Note: the PDK is modified. The flow below ran on IHP SG13G2 with a modified .lib file, in which the cells' delays, pin capacitances and power were randomly rescaled. The results are therefore not those of the original IHP SG13G2. The other PDK files (.lef, .gds, wire RC) are unchanged.

--- src/rtl/mips_muldiv_if.sv ---
// Command/result bundle between the execute stage and the multiply/divide unit.
interface mips_muldiv_if;
  logic        start;
  logic [5:0]  func;
  logic [31:0] S;
  logic [31:0] T;
  logic [31:0] q;
  logic        busy;
  logic        stall;

  modport master (output start, func, S, T, input q, busy, stall);
  modport slave  (input start, func, S, T, output q, busy, stall);
endinterface

--- src/rtl/mips_muldiv.sv ---
// Iterative MIPS I multiply/divide unit with HI/LO: 32 radix-2 steps plus one sign-fix cycle.
// Commands arriving while an operation is in flight are stalled until the unit returns to idle.
module mips_muldiv (
  input  logic          clock,
  input  logic          reset,
  mips_muldiv_if.slave  bus
);
  localparam logic [5:0] F_MFHI  = 6'h10;
  localparam logic [5:0] F_MTHI  = 6'h11;
  localparam logic [5:0] F_MFLO  = 6'h12;
  localparam logic [5:0] F_MTLO  = 6'h13;
  localparam logic [5:0] F_MULT  = 6'h18;
  localparam logic [5:0] F_MULTU = 6'h19;
  localparam logic [5:0] F_DIV   = 6'h1A;
  localparam logic [5:0] F_DIVU  = 6'h1B;

  typedef enum logic [1:0] {IDLE, RUN, FIX} state_t;

  state_t      state, state_nxt;
  logic [4:0]  cnt;
  logic [31:0] hi, lo;
  logic [31:0] hi_w, lo_w, b_w;
  logic        is_div, neg_lo, neg_hi, dz;

  logic        known, accept, go, sgn, s_neg, t_neg;
  logic [31:0] mag_s, mag_t;
  logic [32:0] op_a, mul_s;
  logic [33:0] op_b, sum;
  logic [63:0] prod, prod_fix;

  always_comb begin
    known = 1'b0;
    case (bus.func)
      F_MFHI, F_MTHI, F_MFLO, F_MTLO,
      F_MULT, F_MULTU, F_DIV, F_DIVU: known = 1'b1;
      default: known = 1'b0;
    endcase
  end

  assign bus.busy  = (state != IDLE);
  assign bus.stall = bus.start & bus.busy & known;
  assign bus.q     = (bus.func == F_MFHI) ? hi : lo;
  assign accept    = bus.start & ~bus.busy & known;
  // Within the known set, bit 3 separates mult/div from the HI/LO moves.
  assign go        = accept & bus.func[3];

  // Even funct codes (MULT, DIV) are the signed variants.
  assign sgn   = ~bus.func[0];
  assign s_neg = sgn & bus.S[31];
  assign t_neg = sgn & bus.T[31];
  assign mag_s = s_neg ? -bus.S : bus.S;
  assign mag_t = t_neg ? -bus.T : bus.T;

  // Shared adder: add multiplicand for multiply, 33-bit trial subtract for divide.
  assign op_a  = is_div ? {hi_w, lo_w[31]} : {1'b0, hi_w};
  assign op_b  = is_div ? ~{2'b00, b_w} : {2'b00, b_w};
  assign sum   = {1'b0, op_a} + op_b + {33'd0, is_div};
  assign mul_s = lo_w[0] ? sum[32:0] : {1'b0, hi_w};

  assign prod     = {hi_w, lo_w};
  assign prod_fix = neg_lo ? -prod : prod;

  always_ff @(posedge clock or posedge reset) begin
    if (reset) state <= IDLE;
    else       state <= state_nxt;
  end

  always_comb begin
    state_nxt = state;
    case (state)
      IDLE:    if (go) state_nxt = RUN;
      RUN:     if (cnt == 5'd31) state_nxt = FIX;
      FIX:     state_nxt = IDLE;
      default: state_nxt = IDLE;
    endcase
  end

  always_ff @(posedge clock or posedge reset) begin
    if (reset) begin
      cnt    <= 5'd0;
      hi     <= 32'd0;
      lo     <= 32'd0;
      hi_w   <= 32'd0;
      lo_w   <= 32'd0;
      b_w    <= 32'd0;
      is_div <= 1'b0;
      neg_lo <= 1'b0;
      neg_hi <= 1'b0;
      dz     <= 1'b0;
    end else begin
      case (state)
        IDLE: begin
          if (go) begin
            is_div <= bus.func[1];
            cnt    <= 5'd0;
            hi_w   <= 32'd0;
            lo_w   <= bus.func[1] ? mag_s : mag_t;
            b_w    <= bus.func[1] ? mag_t : mag_s;
            neg_lo <= s_neg ^ t_neg;
            neg_hi <= s_neg;
            dz     <= bus.func[1] & (bus.T == 32'd0);
          end else if (accept && bus.func == F_MTHI) begin
            hi <= bus.S;
          end else if (accept && bus.func == F_MTLO) begin
            lo <= bus.S;
          end
        end
        RUN: begin
          cnt <= cnt + 5'd1;
          if (is_div) begin
            if (!sum[33]) begin
              hi_w <= sum[31:0];
              lo_w <= {lo_w[30:0], 1'b1};
            end else begin
              hi_w <= op_a[31:0];
              lo_w <= {lo_w[30:0], 1'b0};
            end
          end else begin
            hi_w <= mul_s[32:1];
            lo_w <= {mul_s[0], lo_w[31:1]};
          end
        end
        FIX: begin
          // Divide-by-zero remainder is |S|; re-applying S's sign restores S exactly.
          if (is_div) begin
            lo <= dz ? 32'hFFFF_FFFF : (neg_lo ? -lo_w : lo_w);
            hi <= neg_hi ? -hi_w : hi_w;
          end else begin
            {hi, lo} <= prod_fix;
          end
        end
        default: ;
      endcase
    end
  end
endmodule

--- src/flat_wrapper.sv ---
// flat-port wrapper written by rule: the top's interface ports become plain ports
module mips_muldiv_flat 
  (clock, reset, bus_start, bus_func, bus_S, bus_T, bus_q, bus_busy, bus_stall);
  mips_muldiv_if bus_i ();
  input  logic clock;
  input  logic reset;
  input wire logic [$bits(bus_i.start)-1:0] bus_start;
  input wire logic [$bits(bus_i.func)-1:0] bus_func;
  input wire logic [$bits(bus_i.S)-1:0] bus_S;
  input wire logic [$bits(bus_i.T)-1:0] bus_T;
  output wire logic [$bits(bus_i.q)-1:0] bus_q;
  output wire logic [$bits(bus_i.busy)-1:0] bus_busy;
  output wire logic [$bits(bus_i.stall)-1:0] bus_stall;
  assign bus_i.start = bus_start;
  assign bus_i.func = bus_func;
  assign bus_i.S = bus_S;
  assign bus_i.T = bus_T;
  assign bus_q = bus_i.q;
  assign bus_busy = bus_i.busy;
  assign bus_stall = bus_i.stall;
  mips_muldiv u_core (.clock(clock), .reset(reset), .bus(bus_i));
endmodule
--- config.mk ---
export PLATFORM = ihp-sg13g2
export DESIGN_NAME = mips_muldiv_flat
export DESIGN_NICKNAME = d
export VERILOG_FILES = /design/src/rtl/mips_muldiv_if.sv /design/src/rtl/mips_muldiv.sv /design/src/flat_wrapper.sv
export SDC_FILE = /design/constraint.sdc
export NUM_CORES = 1
export LEC_CHECK = 0
export BUFFER_PORTS_ARGS = -buffer_cell sg13g2_buf_2
export CAP_MARGIN = 20
export CORE_ASPECT_RATIO = 0.5
export CORE_MARGIN = 35
export CORE_UTILIZATION = 59
export CTS_CLUSTER_DIAMETER = 80
export DETAILED_ROUTE_END_ITERATION = 10
export LIB_FILES = /design/modified/sg13g2_stdcell_typ_1p20V_25C.lib
export PLACE_DENSITY = 0.78
export SETUP_SLACK_MARGIN = 0.5
export SYNTH_ARGS = -nofsm -noshare
export SYNTH_HDL_FRONTEND = slang
export SYNTH_SLANG_ARGS = --single-unit
--- constraint.sdc ---
create_clock -name clock -period 6.95 [get_ports clock]
set_input_delay 1.0425 -clock clock [delete_from_list [all_inputs] [get_ports clock]]
set_output_delay 1.0425 -clock clock [all_outputs]
set_load 0.02 [all_outputs]
--- ihp-sg13g2_excerpts/config.mk ---
# Some lines of ihp-sg13g2/config.mk
# The design's config.mk overrides what is set with ?=.
export DONT_USE_CELLS += \
sg13g2_lgcp_1 \
sg13g2_sighold \
sg13g2_slgcp_1 \
sg13g2_dfrbp_2
export CORE_MARGIN ?= 17.5
export PLACE_DENSITY ?= 0.65
export MIN_ROUTING_LAYER    ?= Metal2
export MAX_ROUTING_LAYER    ?= Metal5
--- ihp-sg13g2_excerpts/tech.lef ---
# Some lines of ihp-sg13g2/lef/sg13g2_tech.lef
LAYER Metal2
  TYPE ROUTING ;
  DIRECTION VERTICAL ;
  PITCH 0.48 ;
  WIDTH 0.20 ;
END Metal2
LAYER Metal3
  TYPE ROUTING ;
  DIRECTION HORIZONTAL ;
  PITCH 0.42 ;
  WIDTH 0.20 ;
END Metal3
LAYER Metal4
  TYPE ROUTING ;
  DIRECTION VERTICAL ;
  PITCH 0.48 ;
  WIDTH 0.20 ;
END Metal4
LAYER Metal5
  TYPE ROUTING ;
  DIRECTION HORIZONTAL ;
  PITCH 0.42 ;
  WIDTH 0.20 ;
END Metal5
# Some lines of ihp-sg13g2/lef/sg13g2_stdcell.lef
SITE CoreSite
  CLASS CORE ;
  SIZE 0.48 BY 3.78 ;
END CoreSite
--- ihp-sg13g2_excerpts/setRC.tcl ---
# Some lines of ihp-sg13g2/setRC.tcl
# kohm/um and pF/um, for estimates until the routed wires are extracted.
set_layer_rc -layer Metal2 -resistance 2.53519E-03 -capacitance 1.69121E-04
set_layer_rc -layer Metal3 -resistance 1.54329E-03 -capacitance 1.82832E-04
set_layer_rc -layer Metal4 -resistance 6.31424E-04 -capacitance 1.66454E-04
set_layer_rc -layer Metal5 -resistance 6.84051E-04 -capacitance 8.57431E-05
set_wire_rc -signal -resistance 2.07259E-03 -capacitance 1.73072E-04
set_wire_rc -clock -resistance 2.48603E-03 -capacitance 1.44812E-04
--- ihp-sg13g2_excerpts/modified/cells.lib ---
/* modified .lib: these are not the original PDK's values */
/* An excerpt, not the whole library; the values are the modified ones that the flow read. It holds,
   for a selection of cell families, the type with the most instances after synthesis (run 1). Some
   cells of the worst setup path after layout (run 1) are included. Some of that path's arcs have
   their delay table, with only the index points near the path's slews and loads. Of an arc's
   conditions, only those that set its delay on the path are kept. The other tables are samples, cut
   to their first index points. Other cells, attributes and tables are omitted. */
/* /design/modified/sg13g2_stdcell_typ_1p20V_25C.lib (modified) */
library (sg13g2_stdcell_typ_1p20V_25C) {
  delay_model : table_lookup;
  capacitive_load_unit (1,pf);
  leakage_power_unit : "1pW";
  time_unit : "1ns";
  voltage_unit : "1V";
  nom_voltage : 1.2;
  power_lut_template (POWER_7x7ds1) {
    variable_1 : input_transition_time;
    variable_2 : total_output_net_capacitance;
  }
  lu_table_template (TIMING_DELAY_7x7ds1) {
    variable_1 : input_net_transition;
    variable_2 : total_output_net_capacitance;
  }
  power_lut_template (passive_POWER_7x1ds1) {
    variable_1 : input_transition_time;
  }
  cell (sg13g2_a21oi_1) {
    area : 9.072;
    cell_leakage_power : 278.179;
    pin (Y) {
      direction : "output";
      function : "!((A1*A2)+B1)";
      timing () {
        related_pin : "A1";
        timing_sense : negative_unate;
        timing_type : combinational;
        cell_rise (TIMING_DELAY_7x7ds1) {
          index_1 ("0.0186, 0.0966, 0.174");
          index_2 ("0.001, 0.0234");
          values ( \
            "0.0248624, 0.0947126", \
            "0.0385033, 0.111916", \
            "0.0459704, 0.12638" \
          );
        }
      }
    }
    pin (A1) {
      direction : "input";
      capacitance : 0.00331531;
    }
    pin (A2) {
      direction : "input";
      capacitance : 0.00335444;
    }
    pin (B1) {
      direction : "input";
      capacitance : 0.00316612;
    }
  }
  cell (sg13g2_and2_1) {
    area : 9.072;
    cell_leakage_power : 188.526;
    pin (X) {
      direction : "output";
      function : "(A*B)";
      timing () {
        related_pin : "A";
        timing_sense : positive_unate;
        timing_type : combinational;
        cell_rise (TIMING_DELAY_7x7ds1) {
          index_1 ("0.0186, 0.0966, 0.174");
          index_2 ("0.001, 0.0234, 0.039");
          values ( \
            "0.0603307, 0.122925, 0.162694", \
            "0.0896234, 0.153103, 0.192804", \
            "0.108846, 0.173077, 0.212984" \
          );
        }
      }
    }
    pin (A) {
      direction : "input";
      capacitance : 0.00348331;
    }
    pin (B) {
      direction : "input";
      capacitance : 0.00347448;
    }
  }
  cell (sg13g2_buf_1) {
    area : 7.2576;
    cell_leakage_power : 215.118;
    pin (X) {
      direction : "output";
      function : "A";
      timing () {
        related_pin : "A";
        timing_sense : positive_unate;
        timing_type : combinational;
        cell_fall (TIMING_DELAY_7x7ds1) {
          index_1 ("0.0966, 0.174, 0.3294, 0.6408");
          index_2 ("0.039, 0.0648, 0.108");
          values ( \
            "0.109793, 0.145405, 0.204919", \
            "0.123084, 0.158791, 0.218281", \
            "0.142322, 0.17807, 0.237579", \
            "0.168807, 0.20447, 0.263772" \
          );
        }
      }
    }
    pin (A) {
      direction : "input";
      capacitance : 0.00228602;
    }
  }
  cell (sg13g2_buf_2) {
    area : 9.072;
    pin (X) {
      direction : "output";
      function : "A";
      timing () {
        related_pin : "A";
        timing_sense : positive_unate;
        timing_type : combinational;
        cell_rise (TIMING_DELAY_7x7ds1) {
          index_1 ("0.0186, 0.0966, 0.174");
          index_2 ("0.001, 0.0468");
          values ( \
            "0.0347623, 0.0782452", \
            "0.0579752, 0.102128", \
            "0.0729945, 0.118066" \
          );
        }
      }
    }
    pin (A) {
      direction : "input";
      capacitance : 0.00264545;
    }
  }
  cell (sg13g2_dfrbpq_1) {
    area : 48.9888;
    cell_leakage_power : 786.195;
    pin (Q) {
      direction : "output";
      function : "IQ";
      timing () {
        related_pin : "CLK";
        timing_sense : non_unate;
        timing_type : rising_edge;
        cell_rise (TIMING_DELAY_7x7ds1) {
          index_1 ("0.0186, 0.0966, 0.174");
          index_2 ("0.001, 0.0234, 0.039");
          values ( \
            "0.128176, 0.181676, 0.217195", \
            "0.158984, 0.212956, 0.24857", \
            "0.180033, 0.233905, 0.26951" \
          );
        }
      }
    }
    pin (CLK) {
      direction : "input";
      capacitance : 0.00296356;
      internal_power () {
        rise_power (passive_POWER_7x1ds1) {
          index_1 ("0.0186, 0.0966, 0.174");
          values ( \
            "0.0122619, 0.0118332, 0.0118625" \
          );
        }
      }
    }
    pin (D) {
      direction : "input";
      capacitance : 0.00151899;
    }
    pin (RESET_B) {
      direction : "input";
      capacitance : 0.00544273;
    }
    ff (IQ,IQN) {
      clear : "RESET_B'";
      clocked_on : "CLK";
      next_state : "D";
    }
  }
  cell (sg13g2_inv_1) {
    area : 5.4432;
    cell_leakage_power : 91.9847;
    pin (Y) {
      direction : "output";
      function : "!(A)";
      timing () {
        related_pin : "A";
        timing_sense : negative_unate;
        timing_type : combinational;
        cell_fall (TIMING_DELAY_7x7ds1) {
          index_1 ("0.0186, 0.0966");
          index_2 ("0.001, 0.0234, 0.039");
          values ( \
            "0.014714, 0.0533897, 0.0788899", \
            "0.0293663, 0.087209, 0.115057" \
          );
        }
      }
    }
    pin (A) {
      direction : "input";
      capacitance : 0.00381371;
    }
  }
  cell (sg13g2_mux2_1) {
    area : 18.144;
    cell_leakage_power : 406.459;
    pin (X) {
      direction : "output";
      function : "(!S*A0)+(S*A1)";
      timing () {
        related_pin : "S";
        timing_sense : negative_unate;
        timing_type : combinational;
        when : "(A0 * !A1)";
        cell_rise (TIMING_DELAY_7x7ds1) {
          index_1 ("0.0966, 0.174");
          index_2 ("0.001, 0.0234, 0.039");
          values ( \
            "0.126534, 0.185478, 0.22262", \
            "0.144137, 0.203059, 0.240134" \
          );
        }
      }
    }
    pin (A0) {
      direction : "input";
      capacitance : 0.00278055;
    }
    pin (A1) {
      direction : "input";
      capacitance : 0.00288461;
    }
    pin (S) {
      direction : "input";
      capacitance : 0.00505031;
    }
  }
  cell (sg13g2_nand2_1) {
    area : 7.2576;
    cell_leakage_power : 197.427;
    pin (Y) {
      direction : "output";
      function : "!(A*B)";
    }
    pin (A) {
      direction : "input";
      capacitance : 0.00279935;
    }
    pin (B) {
      direction : "input";
      capacitance : 0.00288878;
    }
  }
  cell (sg13g2_nand4_1) {
    area : 10.8864;
    pin (Y) {
      direction : "output";
      function : "!(A*B*C*D)";
      timing () {
        related_pin : "D";
        timing_sense : negative_unate;
        timing_type : combinational;
        cell_fall (TIMING_DELAY_7x7ds1) {
          index_1 ("0.0186, 0.0966");
          index_2 ("0.039, 0.0648, 0.108, 0.18");
          values ( \
            "0.222395, 0.339604, 0.536075, 0.863388", \
            "0.239479, 0.357162, 0.553544, 0.881072" \
          );
        }
      }
    }
    pin (A) {
      direction : "input";
      capacitance : 0.0027849;
    }
    pin (B) {
      direction : "input";
      capacitance : 0.00292003;
    }
    pin (C) {
      direction : "input";
      capacitance : 0.0029382;
    }
    pin (D) {
      direction : "input";
      capacitance : 0.00290936;
    }
  }
  cell (sg13g2_nor2_1) {
    area : 7.2576;
    cell_leakage_power : 131.019;
    pin (Y) {
      direction : "output";
      function : "!(A+B)";
    }
    pin (A) {
      direction : "input";
      capacitance : 0.00279743;
    }
    pin (B) {
      direction : "input";
      capacitance : 0.00268554;
    }
  }
  cell (sg13g2_nor3_1) {
    area : 9.072;
    pin (Y) {
      direction : "output";
      function : "!(A+B+C)";
      timing () {
        related_pin : "B";
        timing_sense : negative_unate;
        timing_type : combinational;
        cell_rise (TIMING_DELAY_7x7ds1) {
          index_1 ("0.0186, 0.0966");
          index_2 ("0.001, 0.0234");
          values ( \
            "0.0378043, 0.143187", \
            "0.0511359, 0.158414" \
          );
        }
      }
    }
    pin (A) {
      direction : "input";
      capacitance : 0.0027701;
    }
    pin (B) {
      direction : "input";
      capacitance : 0.00278048;
    }
    pin (C) {
      direction : "input";
      capacitance : 0.00266686;
    }
  }
  cell (sg13g2_o21ai_1) {
    area : 9.072;
    cell_leakage_power : 165.898;
    pin (Y) {
      direction : "output";
      function : "!((A1+A2)*B1)";
      timing () {
        related_pin : "A1";
        timing_sense : negative_unate;
        timing_type : combinational;
        cell_rise (TIMING_DELAY_7x7ds1) {
          index_1 ("0.0186, 0.0966, 0.174");
          index_2 ("0.001, 0.0234, 0.039");
          values ( \
            "0.0601573, 0.201264, 0.297886", \
            "0.0858135, 0.230429, 0.327305", \
            "0.102496, 0.255389, 0.352619" \
          );
        }
      }
      internal_power () {
        related_pin : "B1";
        rise_power (POWER_7x7ds1) {
          index_1 ("0.0186, 0.0966");
          index_2 ("0.001, 0.0234, 0.039");
          values ( \
            "0.00160531, 0.00209212, 0.00208489", \
            "0.00145993, 0.00186839, 0.00190533" \
          );
        }
      }
    }
    pin (A1) {
      direction : "input";
      capacitance : 0.00354013;
    }
    pin (A2) {
      direction : "input";
      capacitance : 0.00350763;
    }
    pin (B1) {
      direction : "input";
      capacitance : 0.00337011;
    }
  }
  cell (sg13g2_or2_1) {
    area : 9.072;
    cell_leakage_power : 226.343;
    pin (X) {
      direction : "output";
      function : "(A+B)";
      timing () {
        related_pin : "A";
        timing_sense : positive_unate;
        timing_type : combinational;
        cell_rise (TIMING_DELAY_7x7ds1) {
          index_1 ("0.0186, 0.0966");
          index_2 ("0.001, 0.0234");
          values ( \
            "0.0445297, 0.0966494", \
            "0.073889, 0.126422" \
          );
        }
      }
    }
    pin (A) {
      direction : "input";
      capacitance : 0.00323406;
    }
    pin (B) {
      direction : "input";
      capacitance : 0.00300923;
    }
  }
  cell (sg13g2_xnor2_1) {
    area : 14.5152;
    cell_leakage_power : 245.406;
    pin (Y) {
      direction : "output";
      function : "!(A^B)";
      timing () {
        related_pin : "A";
        timing_sense : non_unate;
        timing_type : combinational;
        cell_rise (TIMING_DELAY_7x7ds1) {
          index_1 ("0.0186, 0.0966, 0.174");
          index_2 ("0.001, 0.0234, 0.039");
          values ( \
            "0.0304618, 0.104392, 0.154754", \
            "0.0458852, 0.122406, 0.172972", \
            "0.0554664, 0.137966, 0.188968" \
          );
        }
      }
      internal_power () {
        related_pin : "B";
        rise_power (POWER_7x7ds1) {
          index_1 ("0.0186, 0.0966");
          index_2 ("0.001, 0.0234, 0.039");
          values ( \
            "0.00739783, 0.00736709, 0.00719925", \
            "0.00708425, 0.00723086, 0.00719523" \
          );
        }
      }
    }
    pin (A) {
      direction : "input";
      capacitance : 0.00742076;
    }
    pin (B) {
      direction : "input";
      capacitance : 0.00671657;
    }
  }
}
(results with the modified .lib)
### Cells and area after synthesis (run 1), for the excerpt's cell types

Cells by type:

| cell type | number | area (um^2) |
|---|---|---|
| o21ai_1 | 295 | 2676.2 |
| nand2_1 | 285 | 2068.4 |
| buf_1 | 229 | 1662.0 |
| dfrbpq_1 | 171 | 8377.1 |
| a21oi_1 | 167 | 1515.0 |
| nor2_1 | 159 | 1154.0 |
| xnor2_1 | 143 | 2075.7 |
| inv_1 | 99 | 538.9 |
| mux2_1 | 82 | 1487.8 |
| nor3_1 | 47 | 426.4 |
| and2_1 | 39 | 353.8 |
| or2_1 | 26 | 235.9 |
| buf_2 | 24 | 217.7 |
| nand4_1 | 21 | 228.6 |
| types not in the excerpt (18) | 480 | 5851.6 |
| all cells | 2267 | 28869.0 |

### Worst setup path after layout (run 1), arc by arc

Extracted parasitics: loads include the wires, and delays are computed at the effective capacitance, not at the whole load.

| start of the path | value |
|---|---|
| path type | input port to output port |
| arrival at the input port | 1.0425 ns |

Arcs:

| cell type | timing arc | edges | wire delay to the input (ns) | input slew (ns) | load capacitance (pF) | arc delay (ns) |
|---|---|---|---|---|---|---|
| buf_2 | A->X | rise->rise | 0.0001 | 0.0002 | 0.0045 | 0.0326 |
| inv_1 | A->Y | rise->fall | 0.0000 | 0.0127 | 0.0035 | 0.0177 |
| nor3_1 | B->Y | fall->rise | 0.0000 | 0.0118 | 0.0117 | 0.0867 |
| nand4_1 | D->Y | rise->fall | 0.0001 | 0.0933 | 0.0675 | 0.3675 |
| buf_1 | A->X | fall->fall | 0.0006 | 0.4309 | 0.0629 | 0.1832 |
| buf_1 | A->X | fall->fall | 0.0019 | 0.1245 | 0.0582 | 0.1406 |
| mux2_1 | S->X | fall->rise | 0.0010 | 0.1143 | 0.0071 | 0.1466 |
| buf_2 | A->X | rise->rise | 0.0001 | 0.0391 | 0.0290 | 0.0670 |

| at the end point | value |
|---|---|
| data arrival time | 2.0892 ns |
| data required time | 5.9075 ns |
| slack | 3.8183 ns |

(results with the modified .lib)
==> run_results.csv, run 1 <==
group,metric,value,unit
cts,cts_setup_buffers,0,
global_route,grt_pass1_wl,111,mm
power_and_ir_drop,p_leak,2040,nW
synthesis,synth.top_cell.area_share,29.0,%
setup_path,worstPathArrival,2.09,ns
power_and_ir_drop,power.total,7.38,mW
power_and_ir_drop,vdd_drop_max,9.26,mV
die,die_w,383,um
cells_and_area,nets,2470,
global_route,grt_max_degree,17,
setup_path,path_max_fanout,8,
sta,drv_fanout,1,
job,cap_violations,0,
global_route,grtUsageTotal,10.7,%
drt,firstDrtPassIters,5,
cells_and_area,fillers,2426,
setup_path,critPathTopFamily,"simple AND/OR/NAND/NOR gates",
drt,drt-total-wl,73.8,mm
cts,clk_pin_slew_worst_paths,0.01,ns
die,num_tap_cells,0,
die,initial_utilization,61.1,%
placed_design,dp_hpwl,59.4,mm
drt,drt-initial-drc-count,1375,
placed_design,dpl.cell_count,2346,
setup_path,endpoint_kind,"primary output",
synthesis,synthTopCellsByArea,"dfrbpq_1 29%, o21ai_1 9.3%, xnor2_1 7.2%",
die,core_area,0.0472,mm^2
placed_design,finalWeightedCongestion,0.513,
synthesis,syn-mean-instance-area,12.7,um^2
synthesis,synthTopCellsByCount,"295 x o21ai_1, 285 x nand2_1, 229 x buf_1",
synthesis,syn_inst,2267,
setup_path,worstSetupPathType,"input pin to primary output",
global_route,grt_overflow,0,
cells_and_area,antenna_cells,0,
die,rows,40,
sta,tightest_slew,0.441,ns
setup_path,required,5.91,ns
setup_path,start_kind,"input pin",
synthesis,synth_nets,2340,
die,die_area,0.0867,mm^2
outcome,failed_checks,"max-fanout violations",
cts,hold_buffers,0,
cells_and_area,syn2layout_area_growth,9.76,%
sta,period_share,45.1,%
synthesis,synth_area_leader_cell,"dfrbpq_1",
drt,dr_total_vias,16500,
cts,cts_inserted_buffers,49,
synthesis,yosys_warnings,1,
die,die_h,226,um
global_route,grt_antenna_before_repair,0,
setup_path,crit_buf_inv,5,
placed_design,numPortBuffers,106,
sta,max_slew_margin,82.4,%
cells_and_area,finalNonFillerCells,2406,
cts,cts_tree,"built",
power_and_ir_drop,power.density,233,mW/mm^2
setup_path,critPathMaxStageDelay,0.37,ns
synthesis,ys_types,32,
synthesis,synthesis.area,0.0289,mm^2
sta,finClkSkew,0.00806,ns
synthesis,ys_ff_latch,171,
sta,final.min_clock_period,3.13,ns
cts,cts_sinks,171,
drt,antenna_left,0,
sta,setup_viol,0,
cts,cts_resized,0,
outcome,status,"finished, violations left",
sta,rsz0062_at_grt,"no",
drt,via_per_inst,6.85,
sta,final_max_slew_viol_count,0,
min_path,min-delay-path-class,"register to register",
setup_path,path_cells,"buf_2 -> inv_1 -> nor3_1 -> nand4_1 -> buf_1 -> buf_1 -> mux2_1 -> buf_2",
cts,clockRootBuffer,"buf_16",
cts,clkLatencyLatePin,0.18,ns
die,io_pins,107,
synthesis,yosysSeqAreaShare,29.0,%
drt,wl_per_cell,30.7,um
global_route,grt_pass1_vias,15800,
synthesis,yosysMostFrequentCell,"o21ai_1",
setup_path,crit_slowest_cell,"nand4_1",
synthesis,synth_ff_type,"dfrbpq_1",
sta,fmax,0.319,GHz
cts,cts_buffer_depth,3,
cells_and_area,drive_gt1_share,7.11,%
cts,htree_levels,5,
drt,route.detailed.drc,0,
sta,finalHoldViolations,0,
sta,fin_tns_setup,0,ns
[placed cells by master (no fill, tap or decap), types with 15 or more instances in the layout]
cell	n
a22oi_1	45
dfrbpq_1	171
nand2b_1	61
a21o_1	60
nor2_1	159
buf_2	117
nand4_1	21
o21ai_1	295
or3_1	16
xnor2_1	143
and2_1	39
nand3_1	35
xor2_1	56
mux2_1	82
nor3_1	47
nor2b_1	56
inv_1	99
buf_16	49
a221oi_1	85
a21oi_1	167
or2_1	26
nor4_1	15
nand2_1	285
buf_1	246
[per-layer routing]
metal	share of wire, %	GRT usage [%]	routed length [um]	up-vias
Metal5	0.27	0	199	-
Metal4	6.0	0.202	4410	21
Metal3	47	18.5	34800	754
Metal2	47	24.8	34500	7623
Metal1	-	-	-	8095
[kinds of logic after synthesis]
kind of cell           after synthesis  share of synthesized area [%]
multiplexers                        82                           5.15
XOR/XNOR                           199                           10.0
AND/OR/NAND/NOR                    790                           23.0
AO/OA/AOI/OAI                      652                           23.1
buffers and inverters              373                           9.69
flip-flops                         171                           29.0
[power breakdown]
group	total (mW)	internal [mW]	switching [mW]
sequential	2.49	2.15	0.342
clock	1.77	1.35	0.414
combinational	3.13	1.19	1.93
[path summary, 6_finish.rpt]
check | from | end | slack [ns] | cells past startpoint
setup / recovery | bus_func[4] | bus_q[19] | 3.82 | 8
hold / removal | u_core.b_w[28] | u_core.b_w[28] | 0.22 | 1
setup reg to reg | u_core.is_div | u_core.hi_w[1] | 4.57 | 20
hold reg to reg | u_core.b_w[28] | u_core.b_w[28] | 0.22 | 1
max in group asynchronous | reset | u_core.lo[27] | 5.03 | 7
min in group asynchronous | reset | u_core.lo_w[4] | 1.15 | 2
[state kept, by name (all words and copies together) (netlist names), 2 cells and up]
name / count
u_core.b_w: 32
u_core.lo: 32
u_core.hi_w: 32
u_core.hi: 32
u_core.cnt: 5
u_core.state: 2
u_core.lo_w: 32
[through the flow]
stage	hold WS (ns)	cell area, um^2	utilization [%]	setup slack, ns
floorplan	0.208	28900	-	3.50
global placement	0.213	29400	62.2	3.80
detailed placement	0.214	29400	62.2	3.75
CTS	0.219	31700	67.1	3.75
global route	0.225	31700	67.1	3.68
finish	0.217	31700	67.1	3.82
[area by class of cell]
cell class	count	area (um^2)	area share, %
inverter	100	546	1.72
multi-input combinational	1723	17700	55.8
sequential	171	8380	26.4
timing repair buffer	352	2750	8.67
clock buffer	60	2320	7.33
No activity file was read; power rests on OpenSTA's default activity.
==> run 2, diff against run 1 <==
--- a/config.mk
+++ b/config.mk
@@ -9,11 +9,11 @@
 export CAP_MARGIN = 20
 export CORE_ASPECT_RATIO = 0.5
 export CORE_MARGIN = 35
-export CORE_UTILIZATION = 59
+export CORE_UTILIZATION = 57
 export CTS_CLUSTER_DIAMETER = 80
 export DETAILED_ROUTE_END_ITERATION = 10
 export LIB_FILES = /design/modified/sg13g2_stdcell_typ_1p20V_25C.lib
-export PLACE_DENSITY = 0.78
+export PLACE_DENSITY = 0.79
 export SETUP_SLACK_MARGIN = 0.5
 export SYNTH_ARGS = -nofsm -noshare
 export SYNTH_HDL_FRONTEND = slang
==> constraint.sdc (replaced) <==
create_clock -name clock -period 2.7 [get_ports clock]
set_input_delay 0.405 -clock clock [delete_from_list [all_inputs] [get_ports clock]]
set_output_delay 0.405 -clock clock [all_outputs]
set_load 0.02 [all_outputs]
(results with the modified .lib)
==> run 2 against run 1 <==
Compared with the run above:
- the run still ends with max-fanout violations unresolved
- flip-flop and latch count stayed put
- cell area hardly changed
- critical path type is now register to register
- highest routed layer unchanged
- largest cell class unchanged
- register-to-register slack worse by 4.0 ns
- via count is 1.4% higher
==> run_results.csv, run 2 (synthesis gave the netlist of run 1 again) <==
group,metric,value,unit
cts,cts_sinks,171,
drt,firstDrtPassIters,5,
sta,fmax,0.474,GHz
global_route,grt_pass1_vias,15700,
drt,wl_per_cell,31.0,um
drt,route.detailed.drc,0,
setup_path,r2r_cells,19,
placed_design,finalWeightedCongestion,0.520,
sta,finalHoldViolations,0,
power_and_ir_drop,switching_share,36.5,%
setup_path,path_max_fanout,8,
cts,hold_buffers,0,
sta,period_share,78.1,%
power_and_ir_drop,power.density,601,mW/mm^2
drt,drt-total-wl,74.6,mm
cells_and_area,layout_commonest_cell,"o21ai_1",
placed_design,dp_hpwl,59.5,mm
outcome,status,"finished, violations left",
placed_design,numPortBuffers,106,
power_and_ir_drop,internal-power,12.1,mW
setup_path,cp-startpoint,"u_core.is_div",
cts,cts_buffer_depth,3,
cells_and_area,nets,2470,
sta,fin_tns_setup,0,ns
sta,max_slew_margin,83.0,%
setup_path,crit_slowest_cell,"dfrbpq_1",
setup_path,endpoint_kind,"register",
sta,finClkSkew,0.0155,ns
power_and_ir_drop,power.switching,6.94,mW
die,num_tap_cells,0,
setup_path,worstPathArrival,2.18,ns
cells_and_area,antenna_cells,0,
cells_and_area,syn2layout_area_growth,9.80,%
setup_path,critPathMaxStageDelay,0.17,ns
setup_path,worstSetupPathType,"register to register",
global_route,grt_max_degree,17,
cts,clockRootBuffer,"buf_16",
power_and_ir_drop,vdd_drop_max,12.1,mV
sta,final_max_slew_viol_count,0,
setup_path,r2r-end,"u_core.hi_w[24]",
outcome,failed_checks,"max-fanout violations",
cells_and_area,fillers,2610,
sta,tightest_slew,0.427,ns
sta,setup_viol,0,
setup_path,required,2.77,ns
cts,cts_tree,"built",
cts,clkLatencyLatePin,0.18,ns
drt,dr_total_vias,16700,
global_route,grt_overflow,0,
global_route,grtUsageTotal,10.7,%
cells_and_area,drive_gt1_share,7.32,%
die,io_pins,107,
sta,rsz0062_at_grt,"yes",
die,initial_utilization,58.6,%
setup_path,start_kind,"register",
cells_and_area,multi_input_area,0.0177,mm^2
setup_path,r2r_setup_slack,0.59,ns
job,cap_violations,0,
placed_design,postPlaceCellArea,0.0294,mm^2
power_and_ir_drop,pwr-share-comb,42.7,%
sta,drv_fanout,1,
die,die_w,388,um
setup_path,crit_path_end,"u_core.hi_w[24]",
die,rows,41,
power_and_ir_drop,power_frac_seq,33.4,%
power_and_ir_drop,clkPwrFrac,23.9,%
setup_path,regToRegStartpoint,"u_core.is_div",
cts,cts_inserted_buffers,49,
power_and_ir_drop,p_leak,2240,nW
drt,drt-initial-drc-count,1361,
drt,antenna_left,0,
die,core_area,0.0492,mm^2
placed_design,pre_cts_slack,0.650,ns
die,die_area,0.0890,mm^2
cts,clk_pin_slew_worst_paths,0.01,ns
global_route,grt_antenna_before_repair,0,
cells_and_area,stdcell_area,0.0317,mm^2
min_path,min-delay-path-class,"register to register",
sta,whs,0.218,ns
cells_and_area,seq_area,0.00838,mm^2
die,die_h,229,um
global_route,grt_pass1_wl,111,mm
sta,layout_setup_ws,0.590,ns
cells_and_area,final_cell_mix,"295 x o21ai_1, 284 x nand2_1, 243 x buf_1",
drt,via_per_inst,6.95,
sta,final.min_clock_period,2.11,ns
setup_path,path_cells,"buf_2 -> buf_2 -> buf_1 -> buf_1 -> buf_1 -> o21ai_1 -> a221oi_1 -> or2_1 -> a221oi_1 -> or3_1 -> and2_1 -> o21ai_1 -> nand4_1 -> buf_1 -> and2_1 -> buf_1 -> o21ai_1 -> o21ai_1 -> o21ai_1",
cts,htree_levels,5,
[run 2: changes by cell type in the layout (fill, tap and decap cells not counted)]
cell | before | now
buf_2 | 117 | 120
inv_2 | 1 | 2
nand2_2 | 1 | 2
nand2_1 | 285 | 284
buf_1 | 246 | 243
inv_1 | 99 | 98
[run 2: final cells by class]
class	instances	share of cell area (%)
clock buffer	60	7.33
inverter	100	1.73
timing repair buffer	352	8.68
multi-input combinational	1723	55.8
sequential	171	26.4
[run 2: routing by layer]
layer	track usage (%)	wire (um)	part of all wire, %	up-vias
Metal5	0.214	514	0.69	-
Metal4	0.444	5210	7.0	23
Metal3	17.9	34300	46	898
Metal2	24.8	34600	46	7697
Metal1	-	-	-	8099
[run 2: per-stage QoR]
step | std cells | utilization, % | power, mW
global placement | 2344 | 59.6 | 14.0
detailed placement | 2344 | 59.6 | 14.2
global route | 2406 | 64.4 | 19.9
floorplan | 2267 | - | 12.3
finish | 2406 | 64.4 | 19.0
CTS | 2404 | 64.3 | 18.8
[run 2: critical path, delay by kind of cell, from the launching register on]
family / cells / cell delay (ns)
buffers and inverters: 7 / 0.67
DFF: 1 / 0.17
AOI/OAI and AO/OA: 7 / 0.49
and+or+nand+nor: 5 / 0.66
[run 2: how the worst min path moves through the flow]
stage	cells past startpoint	endpoint	start	slack, ns
final	1	u_core.lo[20]	u_core.lo[20]	0.22
after global routing	1	u_core.lo[16]	u_core.lo[16]	0.22
after CTS	1	u_core.lo[14]	u_core.lo[14]	0.22
after detailed placement	2	u_core.b_w[2]	u_core.b_w[2]	0.22
after global placement	2	u_core.b_w[2]	u_core.b_w[2]	0.21
after floorplan	1	u_core.lo[28]	u_core.lo[28]	0.21
[run 2: power groups by stage]
| stage | Combinational [mW] | Sequential, mW | Clock (mW) |
|---|---|---|---|
| finish | 8.13 | 6.36 | 4.55 |
| global route | 8.80 | 6.46 | 4.65 |
| CTS | 7.94 | 6.33 | 4.54 |
| detailed placement | 7.83 | 6.34 | 0 |
| global placement | 7.72 | 6.31 | 0 |
| floorplan | 6.59 | 5.72 | 0 |
[run 2: timing repair]
action,CTS,global route
endpoints found under the setup margin,0,6
setup buffers,0,2
resized for setup,0,1
==> run 3, diff against run 2 <==
==> constraint.sdc (replaced) <==
create_clock -name clock -period 1.8 [get_ports clock]
set_input_delay 0.27 -clock clock [delete_from_list [all_inputs] [get_ports clock]]
set_output_delay 0.27 -clock clock [all_outputs]
set_load 0.02 [all_outputs]
(results with the modified .lib)
==> run 3 against run 2 <==
Compared with the run above:
- the flow finishes with violations (max-fanout violations, negative setup slack)
- global-route usage up 1.2 points
- fmax up 9.8%
- cell area up 13%
- sequential share of layout area down 2.9 points
- sequential power up 52%
- critical endpoint is now u_core.hi_w[17]
==> run_results.csv, run 3 (synthesis gave the netlist of run 1 again) <==
group,metric,value,unit
global_route,grt_pass1_wl,123,mm
cts,htree_levels,5,
die,rows,41,
min_path,min_from,"u_core.lo[4]",
cts,clk_pin_slew_worst_paths,0.01,ns
power_and_ir_drop,switching_share,37.0,%
die,die_h,229,um
sta,final_max_slew_viol_count,0,
cells_and_area,finalNonFillerCells,2704,
cells_and_area,final_cell_mix,"404 x buf_1, 295 x o21ai_1, 269 x nand2_1",
cts,cts_sinks,171,
sta,drv_fanout,1,
outcome,failed_checks,"max-fanout violations, negative setup slack",
sta,fmax,0.520,GHz
placed_design,numPortBuffers,106,
global_route,grt_overflow,0,
drt,drt-total-wl,92.1,mm
cts,cts_tree,"built",
sta,final.min_clock_period,1.92,ns
setup_path,r2r_setup_slack,-0.12,ns
cts,hold_buffers,0,
sta,tightest_slew,0.322,ns
setup_path,regToRegStartpoint,"u_core.is_div",
global_route,grt_pass1_vias,17000,
sta,setup_viol,12,
setup_path,worstSetupPathType,"register to register",
sta,rsz0062_at_grt,"yes",
power_and_ir_drop,pwr-share-comb,51.0,%
setup_path,endpoint_kind,"register",
placed_design,finalWeightedCongestion,0.508,
drt,via_per_inst,7.36,
cells_and_area,layout_commonest_cell,"buf_1",
global_route,grt_antenna_before_repair,0,
placed_design,dpl.cell_count,2398,
setup_path,start_kind,"register",
job,cap_violations,0,
drt,firstDrtPassIters,5,
drt,dr_total_vias,19900,
die,core_area,0.0492,mm^2
cells_and_area,nets,2768,
placed_design,dp_hpwl,60.3,mm
cells_and_area,drive_gt1_share,16.0,%
outcome,status,"finished, violations left",
global_route,grtUsageTotal,11.8,%
power_and_ir_drop,power.switching,12.5,mW
sta,layout_setup_ws,-0.122,ns
setup_path,required,1.85,ns
drt,antenna_left,0,
sta,period_share,107,%
setup_path,path_max_fanout,5,
power_and_ir_drop,internal-power,21.2,mW
die,initial_utilization,58.6,%
drt,drt-initial-drc-count,2257,
cells_and_area,syn2layout_area_growth,23.8,%
die,die_w,388,um
sta,max_slew_margin,87.2,%
power_and_ir_drop,vdd_drop_max,31.7,mV
cells_and_area,final_core_util,72.6,%
power_and_ir_drop,power.density,943,mW/mm^2
min_path,min-delay-path-class,"register to register",
global_route,grt_max_degree,17,
setup_path,r2r_cells,23,
setup_path,worstPathArrival,1.98,ns
die,die_area,0.0890,mm^2
setup_path,r2r-end,"u_core.hi_w[17]",
cells_and_area,antenna_cells,0,
cts,cts_buffer_depth,3,
power_and_ir_drop,power_frac_seq,28.7,%
sta,finalHoldViolations,0,
cts,cts_inserted_buffers,49,
die,num_tap_cells,0,
power_and_ir_drop,clkPwrFrac,20.3,%
cts,clockRootBuffer,"buf_16",
sta,finClkSkew,0.0164,ns
drt,route.detailed.drc,0,
cts,clkLatencyLatePin,0.18,ns
die,io_pins,107,
cells_and_area,fillers,2073,
min_path,holdPathEnd,"u_core.lo[4]",
min_path,hold_depth,1,
power_and_ir_drop,p_leak,2060,nW
drt,wl_per_cell,34.0,um
run 3: changes by cell type in the layout (fill, tap and decap cells not counted), sizes merged:
cell / previous run / this run
buf: 412 / 710
run 3: worst max-delay path, cell delays in order (launching register included):
cell and delay [ns]:
dfrbpq_2 0.19, buf_8 0.06, buf_2 0.04, nand2_1 0.04, o21ai_1 0.13, o21ai_1 0.08, buf_2 0.06, and4_2 0.09
buf_2 0.06, nor4_1 0.11, and2_2 0.14, buf_8 0.05, nor2_2 0.02, a221oi_1 0.09, buf_1 0.05, buf_2 0.05
buf_1 0.04, and2_2 0.12, buf_8 0.06, buf_8 0.04, buf_8 0.04, o21ai_1 0.06, a22oi_1 0.07, o21ai_1 0.10
run 3: worst max-delay path by stage:
stage | startpoint | endpoint | slack (ns) | depth (start not counted)
5_1_grt | u_core.is_div | u_core.hi_w[17] | -0.16 | 23
3_3_place_gp | bus_T[1] | u_core.lo_w[31] | 0.06 | 13
6_report | u_core.is_div | u_core.hi_w[17] | -0.12 | 23
4_1_cts | bus_T[3] | u_core.lo_w[31] | 0.26 | 13
3_5_place_dp | bus_T[1] | u_core.lo_w[31] | 0.05 | 13
2_1_floorplan | bus_T[1] | u_core.lo_w[31] | 0.08 | 16
run 3: what timing repair did:
action	4_1_cts	5_1_grt
pin swaps	111	104
setup endpoints to repair	116	84
setup buffers	179	67
resized for setup	143	128
run 3: area by class of cell:
type / instances / area [um^2] / area share (%)
sequential: 171 / 8420 / 23.6
timing repair buffer: 650 / 6260 / 17.5
multi-input combinational: 1723 / 18200 / 50.9
inverter: 100 / 553 / 1.55
clock buffer: 60 / 2320 / 6.50
run 3: metal layers:
layer / vias up / GRT usage [%] / wire length [um]
Metal5: - / 0.122 / 1420
Metal4: 179 / 0.917 / 13700
Metal3: 2024 / 19.1 / 38200
Metal2: 9004 / 28.2 / 38800
Metal1: 8703 / - / -
run 3: power by group through the flow:
stage                     clock network [mW]  logic, mW  registers, mW
final                                   6.84       17.2           9.65
after global routing                    6.95       18.0           9.77
after CTS                               6.77       14.3           9.53
after detailed placement                   0       12.1           9.55
after global placement                     0       11.9           9.51
after floorplan                            0       10.2           8.56
run 3: through the flow:
| stage | hold slack, ns | instance area, um^2 | power (mW) | setup WS [ns] | setup TNS, ns |
|---|---|---|---|---|---|
| finish | 0.217 | 35700 | 33.7 | -0.122 | -0.481 |
| global route | 0.224 | 35700 | 34.8 | -0.161 | -1.50 |
| floorplan | 0.208 | 29200 | 18.8 | 0.0836 | 0 |
| CTS | 0.213 | 34400 | 30.6 | 0.260 | 0 |
| global placement | 0.212 | 30000 | 21.4 | 0.0597 | 0 |
| detailed placement | 0.216 | 30000 | 21.7 | 0.0489 | 0 |
